==> src/rtl/dev_intc.sv <==
// dev_intc: memory-mapped interrupt controller for the CPU I/O bus.
//
// Rising edges on the device event lines are latched into pending bits. The
// pending bits are gated by an enable mask. The lowest-numbered active source
// is offered to the CPU through a single registered IRQ line. Only one
// interrupt is in service at a time: a claim read takes it, and an EOI write
// that echoes the claimed ID releases it.
//
// Ports:
//   CLK       system clock; all state changes on the rising edge
//   RESET     asynchronous, active-high reset
//   ABUS      bus address (each access is held for exactly one cycle)
//   DBUS_IN   write data
//   DBUS_OUT  combinational read data; zero unless a read hits a register
//   WE        1 = write, 0 = read
//   IRQ_SRC   device event lines, synchronous to CLK (bit 0 = timer)
//   IRQ       registered interrupt request to the CPU
module dev_intc #(
  parameter int               DBITS     = 32,
  parameter int               NSRC      = 4,
  parameter logic [DBITS-1:0] PENDADDR  = 32'hF0000100,
  parameter logic [DBITS-1:0] ENADDR    = 32'hF0000104,
  parameter logic [DBITS-1:0] CLAIMADDR = 32'hF0000108,
  parameter logic [DBITS-1:0] EOIADDR   = 32'hF000010C
) (
  input  logic             CLK,
  input  logic             RESET,
  input  logic [DBITS-1:0] ABUS,
  input  logic [DBITS-1:0] DBUS_IN,
  output logic [DBITS-1:0] DBUS_OUT,
  input  logic             WE,
  input  logic [NSRC-1:0]  IRQ_SRC,
  output logic             IRQ
);

  // ID 0 means "no source", so IDs need room for the values 0..NSRC.
  localparam int IDW = $clog2(NSRC + 1);

  typedef enum logic [1:0] {
    ST_IDLE,
    ST_ARMED,
    ST_INSVC
  } state_e;

  state_e          state_q, state_d;
  logic [NSRC-1:0] pend_q, pend_d;
  logic [NSRC-1:0] en_q, en_d;
  logic [NSRC-1:0] prev_q;
  logic [IDW-1:0]  insvc_q, insvc_d;
  logic            irq_q;

  logic [NSRC-1:0] src_edge;
  logic [NSRC-1:0] active;
  logic [NSRC-1:0] sel_onehot;
  logic [IDW-1:0]  sel_id;
  logic            claim_rd, pend_wr, en_wr, eoi_wr;
  logic            claim_take;
  logic [NSRC-1:0] clr_mask;

  // Bus decode.
  assign claim_rd = !WE && (ABUS == CLAIMADDR);
  assign pend_wr  =  WE && (ABUS == PENDADDR);
  assign en_wr    =  WE && (ABUS == ENADDR);
  assign eoi_wr   =  WE && (ABUS == EOIADDR);

  // prev_q resets to 0, so a line already high when reset is released
  // still produces exactly one event.
  assign src_edge = IRQ_SRC & ~prev_q;
  assign active   = pend_q & en_q;

  // Lowest index wins. The loop runs downwards so the last hit is the lowest.
  always_comb begin
    // NOTE: every always_comb output gets a default first so that no path
    // leaves it unassigned, which would infer a latch.
    sel_onehot = '0;
    sel_id     = '0;
    for (int i = NSRC - 1; i >= 0; i--) begin
      if (active[i]) begin
        sel_onehot    = '0;
        sel_onehot[i] = 1'b1;
        sel_id        = IDW'(i + 1);
      end
    end
  end

  // Claim/EOI handshake.
  always_comb begin
    state_d    = state_q;
    insvc_d    = insvc_q;
    claim_take = 1'b0;
    case (state_q)
      ST_IDLE: begin
        if (|active) state_d = ST_ARMED;
      end
      ST_ARMED: begin
        if (claim_rd) begin
          if (|active) begin
            claim_take = 1'b1;
            insvc_d    = sel_id;
            state_d    = ST_INSVC;
          end else begin
            // The source was withdrawn under us: this claim returns 0.
            state_d = ST_IDLE;
          end
        end else if (!(|active)) begin
          state_d = ST_IDLE;
        end
      end
      ST_INSVC: begin
        // Only an EOI that echoes the in-service ID releases it.
        if (eoi_wr && (DBUS_IN == DBITS'(insvc_q))) begin
          insvc_d = '0;
          state_d = ST_IDLE;
        end
      end
      default: state_d = ST_IDLE;
    endcase
  end

  // Clears are applied before the edge OR, so a new edge wins over a
  // clear that lands in the same cycle.
  assign clr_mask = (pend_wr    ? DBUS_IN[NSRC-1:0] : '0)
                  | (claim_take ? sel_onehot        : '0);
  assign pend_d   = (pend_q & ~clr_mask) | src_edge;
  assign en_d     = en_wr ? DBUS_IN[NSRC-1:0] : en_q;

  always_ff @(posedge CLK or posedge RESET) begin
    if (RESET) begin
      state_q <= ST_IDLE;
      pend_q  <= '0;
      en_q    <= '0;
      prev_q  <= '0;
      insvc_q <= '0;
      irq_q   <= 1'b0;
    end else begin
      // NOTE: sequential state uses non-blocking assignments so every
      // register samples the pre-edge values, independent of statement order.
      state_q <= state_d;
      pend_q  <= pend_d;
      en_q    <= en_d;
      prev_q  <= IRQ_SRC;
      insvc_q <= insvc_d;
      // Register the next state so that IRQ mirrors ARMED on the same cycle.
      irq_q   <= (state_d == ST_ARMED);
    end
  end

  assign IRQ = irq_q;

  // Read mux. Register values are zero-extended.
  always_comb begin
    DBUS_OUT = '0;
    if (!WE) begin
      if (ABUS == PENDADDR) begin
        DBUS_OUT[NSRC-1:0] = pend_q;
      end else if (ABUS == ENADDR) begin
        DBUS_OUT[NSRC-1:0] = en_q;
      end else if (ABUS == CLAIMADDR) begin
        if (state_q == ST_ARMED) DBUS_OUT[IDW-1:0] = sel_id;
      end else if (ABUS == EOIADDR) begin
        DBUS_OUT[IDW-1:0] = insvc_q;
      end
    end
  end

endmodule

==> config.mk <==
export PLATFORM = ihp-sg13g2
export DESIGN_NAME = dev_intc
export DESIGN_NICKNAME = d
export VERILOG_FILES = /design/src/rtl/dev_intc.sv
export SDC_FILE = /design/constraint.sdc
export NUM_CORES = 1
export LEC_CHECK = 0
export BUFFER_PORTS_ARGS = -buffer_cell sg13g2_buf_4
export CORE_MARGIN = 25
export CORE_UTILIZATION = 40
export CTS_CLUSTER_DIAMETER = 120
export CTS_CLUSTER_SIZE = 6
export DETAILED_ROUTE_END_ITERATION = 7
export PLACE_DENSITY = 0.84
export SYNTH_ARGS = -nofsm -noshare
export SYNTH_HDL_FRONTEND = slang
export SYNTH_SLANG_ARGS = --single-unit
==> constraint.sdc <==
create_clock -name CLK -period 1.4 [get_ports CLK]
set_input_delay 0.28 -clock CLK [delete_from_list [all_inputs] [get_ports CLK]]
set_output_delay 0.28 -clock CLK [all_outputs]
set_load 0.02 [all_outputs]
==> results of run 1 <==
## kinds of logic after synthesis
| logic type | count (synthesis) | synth area share [%] |
|---|---|---|
| other cells | 1 | 0.320 |
| compound gates | 24 | 9.91 |
| buf+inv | 36 | 12.6 |
| xor+xnor | 3 | 1.92 |
| simple gates | 74 | 32.9 |
| mux | 7 | 5.60 |
| flops | 17 | 36.7 |
## synthesized netlist by cell type, drive strengths merged (5+ instances only)
cell type,instances,area [um^2]
a21oi,6,54.4
or2,5,52.6
nor4,15,196
nand3,7,63.5
dfrbpq,17,833
nand2b,10,96.2
buf,32,265
nor3,5,45.4
mux2,7,127
o21ai,14,127
nand2,13,94.3
## metal layers
layer   track usage, %  part of all wire, %
Metal5               0                    0
Metal4               0                 0.98
Metal3            9.82                   41
Metal2            17.3                   58
## power breakdown
group	internal, uW	total, uW	switching (uW)
registers	641	641	0.580
logic	109	185	76.3
clock network	137	254	117
total	887	1080	193
## through the flow
stage / area (um^2) / total power (uW) / util, % / TNS [ns]
after floorplan: 2470 / 729 / - / -0.0170
after global placement: 3440 / 824 / 64.4 / -0.473
after detailed placement: 3440 / 828 / 64.4 / -1.05
after CTS: 3580 / 1080 / 66.9 / -0.133
after global routing: 3590 / 1120 / 67.2 / -0.298
final: 3590 / 1080 / 67.2 / -0.105
## sequential cells by signal (all words and copies together), names as in the netlist
name	count
IRQ	1
prev_q	4
insvc_q	3
en_q	4
state_q	1
pend_q	4
## final timing paths
check                      startpoint     endpoint  slack [ns]
setup / recovery             ABUS[25]  DBUS_OUT[3]       -0.04
hold / removal             IRQ_SRC[3]    prev_q[3]        0.18
setup reg to reg                  IRQ    pend_q[3]        0.29
hold reg to reg             prev_q[0]    pend_q[0]        0.30
max in group asynchronous       RESET      en_q[3]        0.79
min in group asynchronous       RESET    prev_q[0]        0.31
## cell type report
type | count | area (um^2)
clock inverters | 3 | 16.3
flip-flops and latches | 17 | 833
multi-input cells | 108 | 1170
repair buffers | 96 | 1270
tie cells | 28 | 203
clock buffers | 5 | 72.6
inverters | 4 | 21.8
fillers | 286 | 1750
## worst max-delay path, cell delays in order
cell and delay [ns]:
buf_4 0.06, or4_1 0.21, nor4_2 0.15, nand4_1 0.13
buf_4 0.13, nor3_2 0.09, buf_4 0.12
## timing repair
action	4_1_cts	5_1_grt
gates cloned	0	0
hold buffers	0	0
endpoints found under the setup margin	4	11
pin swaps	1	1
resized for setup	3	2
setup buffers	3	0
==> impl_metrics.tcl, run 1 <==
set metrics [dict create \
    status "finished with violations" \
    violations "setup timing" \
    clock_path_buffers 2 \
    layout_min_cycle_time_ns 1.44 \
    drtPass1Iterations 4 \
    grt_usage_pct 6.55 \
    dp_cells 250 \
    post_drt_wl_per_cell_um 28.5 \
    syn-cell-area_mm2 0.00227 \
    netlist_instances 162 \
    maxCapViolCount 0 \
    ys_seq_area_share_pct 36.7 \
    start_util_pct 42.4 \
    rows 19 \
    drv_fanout 0 \
    pre_cts_ws_ns -0.131 \
    grt.overflow.total 0 \
    routabilityCongestion 0.565 \
    wl_metal2_um 4290 \
    whs_path_depth 1 \
    routed-via-count 1346 \
    grt_pass1_wl_um 10900 \
    hold_viol 0 \
    synth_cell_types 28 \
    rsz0062_at_grt "yes" \
    min_period_over_period_pct 103 \
    metal3_wirelength_um 3070 \
    drc 0 \
    postSynthAreaPerCell_um2 14.0 \
    worst_slack_ns -0.0410 \
    p_per_area_mw_per_mm2 301 \
    end_kind "primary output" \
    wl_um 7430 \
    hold_path.class "in -> reg" \
    n_antenna_cell 0 \
    grt_pass1_vias 1436 \
    cts_made_buffers 5 \
    dr_wl_metal4_um 73 \
    drv_slew 0 \
    setup_viol 4 \
    area_growth_pct 58.3 \
    fin_skew_ns 0.00522 \
    required_ns 1.12 \
    clock-root-buffer "buf_4" \
    ir_drop_uv 3370 \
    core_mm2 0.00534 \
    via_per_inst 5.16 \
    drive_gt1_share_pct 36.0 \
    ys.flop_type "dfrbpq_1" \
    final_common_cell "buf_4" \
    cp-start-kind "input pin" \
    tightest_slew_ns 0.237 \
    final_cell_mix "80 x buf_4, 28 x tielo, 19 x buf_1" \
    portBuffers 75 \
    slew_headroom_pct 90.5 \
    layout.cells.non_filler 261 \
    worst_ep_arrival_time_ns 1.16 \
    dieArea_mm2 0.0157 \
    cp_max_fo 6 \
    die_w_um 125 \
    final_nets 331 \
    p_leak_uw 0.135 \
    clk_latency_ns 0.19 \
    path_class "in -> out" \
    grt_max_degree 9 \
    max_freq_mhz 694 \
    cts_tree "built" \
    synth-seq-cells 17 \
    nWellTaps 0 \
    holdWs_ns 0.181 \
    clock-sinks 17 \
    io-pin-count 104 \
    dp_hpwl_um 6650 \
    die_y_um 125 \
    reg2reg_depth 6 \
    antenna_found_initial 0 \
    ys_warn_count 1 \
    cts_htree_levels 2 \
    drtIter0Drc 61 \
    drtAntennaViolNets 0 \
    clkSlewWorstSetupHoldPaths_ns 0.04 \
]
Note: power is estimated with default switching activity, not from simulation.
==> inputs of run 2 (changes only) <==
- CORE_UTILIZATION: 40 -> 43
- PLACE_DENSITY: 0.84 -> 0.89
==> impl_metrics.tcl, run 2 (synthesis results as in run 1) <==
set metrics [dict create \
    grt.overflow.total 0 \
    required_ns 1.12 \
    die_y_um 123 \
    routed-via-count 1423 \
    p_leak_uw 0.111 \
    worst_ep_arrival_time_ns 1.19 \
    io-pin-count 104 \
    cts_made_buffers 5 \
    final_common_cell "buf_4" \
    layout_min_cycle_time_ns 1.47 \
    start_util_pct 46.3 \
    grt.busiest_layer "Metal2" \
    drive_gt1_share_pct 36.8 \
    cts_hold_buf 0 \
    core_mm2 0.00490 \
    final_nets 331 \
    drc 0 \
    via_per_inst 5.45 \
    nWellTaps 0 \
    clkPwrFrac_pct 23.9 \
    drtAntennaViolNets 0 \
    worst_slack_ns -0.0707 \
    setup_viol 4 \
    status "finished with violations" \
    hold_viol 0 \
    dp_hpwl_um 6690 \
    cts_tree "built" \
    area_growth_pct 59.9 \
    p_switching_uw 203 \
    drtIter0Drc 80 \
    wl_um 7760 \
    holdWs_ns 0.179 \
    cp-start-kind "input pin" \
    postLayoutCoreUtil_pct 74.0 \
    hold_path.class "in -> reg" \
    top_regs "en_q: 4 flops, pend_q: 4 flops, prev_q: 4 flops" \
    antenna_found_initial 0 \
    cp_max_fo 4 \
    p_total_uw 1090 \
    grt_usage_pct 6.96 \
    clkSlewWorstSetupHoldPaths_ns 0.04 \
    swShare_pct 18.6 \
    fin_skew_ns 0.00411 \
    drv_fanout 0 \
    grt_pass1_vias 1527 \
    grt_util_metal3_pct 9.48 \
    path_class "in -> out" \
    post_drt_wl_per_cell_um 29.7 \
    grt_pass1_wl_um 11200 \
    routabilityCongestion 0.526 \
    finalSetupTns_ns -0.179 \
    gr-usage-metal2_pct 19.4 \
    maxCapViolCount 0 \
    combPwrFrac_pct 17.4 \
    violations "setup timing" \
    clk_latency_ns 0.19 \
    drv_slew 0 \
    max_freq_mhz 680 \
    pre_cts_ws_ns -0.0741 \
    dieArea_mm2 0.0150 \
    n_antenna_cell 0 \
    grt_max_degree 9 \
    drtPass1Iterations 4 \
    end_kind "primary output" \
    min_period_over_period_pct 105 \
    clock-root-buffer "buf_4" \
    p_int_uw 889 \
    final_cell_mix "78 x buf_4, 28 x tielo, 17 x dfrbpq_1, 17 x buf_1, 14 x o21ai_1" \
    slew_headroom_pct 91.6 \
    tightest_slew_ns 0.210 \
    die_w_um 123 \
    portBuffers 75 \
    p_per_area_mw_per_mm2 301 \
    rsz0062_at_grt "yes" \
    pwr-share-seq_pct 58.7 \
    clock_path_buffers 2 \
    ir_drop_uv 3300 \
    rows 18 \
    clock-sinks 17 \
    cts_htree_levels 2 \
    nFillCells 223 \
    globalRoutemetal4Util_pct 0.179 \
]
-- run 2: cell count changes in the layout (fill, tap and decap cells not counted) --
cell   delta
buf_2     +1
buf_8     +3
buf_4     -2
buf_1     -2
-- run 2: worst paths after layout --
kind                             from           to  slack (ns)  cells past startpoint
min reg2reg                 prev_q[3]    pend_q[3]        0.32                      2
max                           ABUS[9]  DBUS_OUT[3]       -0.07                      7
max reg2reg                   en_q[2]   insvc_q[1]        0.30                      5
min in group asynchronous       RESET    pend_q[3]        0.44                      2
min                        IRQ_SRC[3]    prev_q[3]        0.18                      1
max in group asynchronous       RESET   insvc_q[1]        0.70                      3
-- run 2: final cells by class --
class | instances | area (um^2) | share of cell area, %
clock inverters | 3 | 16.3 | 0.450
tie cells | 28 | 203 | 5.60
clock buffers | 5 | 72.6 | 2.00
repair buffers | 96 | 1310 | 36.1
multi-input cells | 108 | 1170 | 32.3
inverters | 4 | 21.8 | 0.600
flip-flops and latches | 17 | 833 | 23.0
-- run 2: power by group through the flow --
stage          Clock (uW)  Combinational [uW]  Sequential [uW]
6_report              261                 190              641
3_5_place_dp            0                 181              648
2_1_floorplan           0                81.0              648
3_3_place_gp            0                 177              648
4_1_cts               267                 184              641
5_1_grt               293                 203              641
-- run 2: what timing repair did --
action | 4_1_cts | 5_1_grt
pin swaps | 5 | 4
resized for setup | 7 | 2
setup buffers | 5 | 2
endpoints found under the setup margin | 4 | 15
-- run 2: metrics by stage --
stage / cells / instance area [um^2]
2_1_floorplan: 189 / 2470
4_1_cts: 261 / 3620
3_3_place_gp: 249 / 3440
6_report: 261 / 3630
3_5_place_dp: 249 / 3440
5_1_grt: 261 / 3630
-- run 2: worst max-delay path, stage by stage --
cell     delay [ns]
buf_8          0.06
or4_1          0.21
nor4_2         0.15
nand4_1        0.17
buf_4          0.13
nor3_2         0.07
buf_4          0.12
-- run 2: routing by layer --
metal	routed length, um	up-vias	share of wire (%)
Metal1	-	734	-
Metal2	4740	648	61
Metal3	2840	41	37
Metal4	187	0	2.4
Metal5	0	-	0
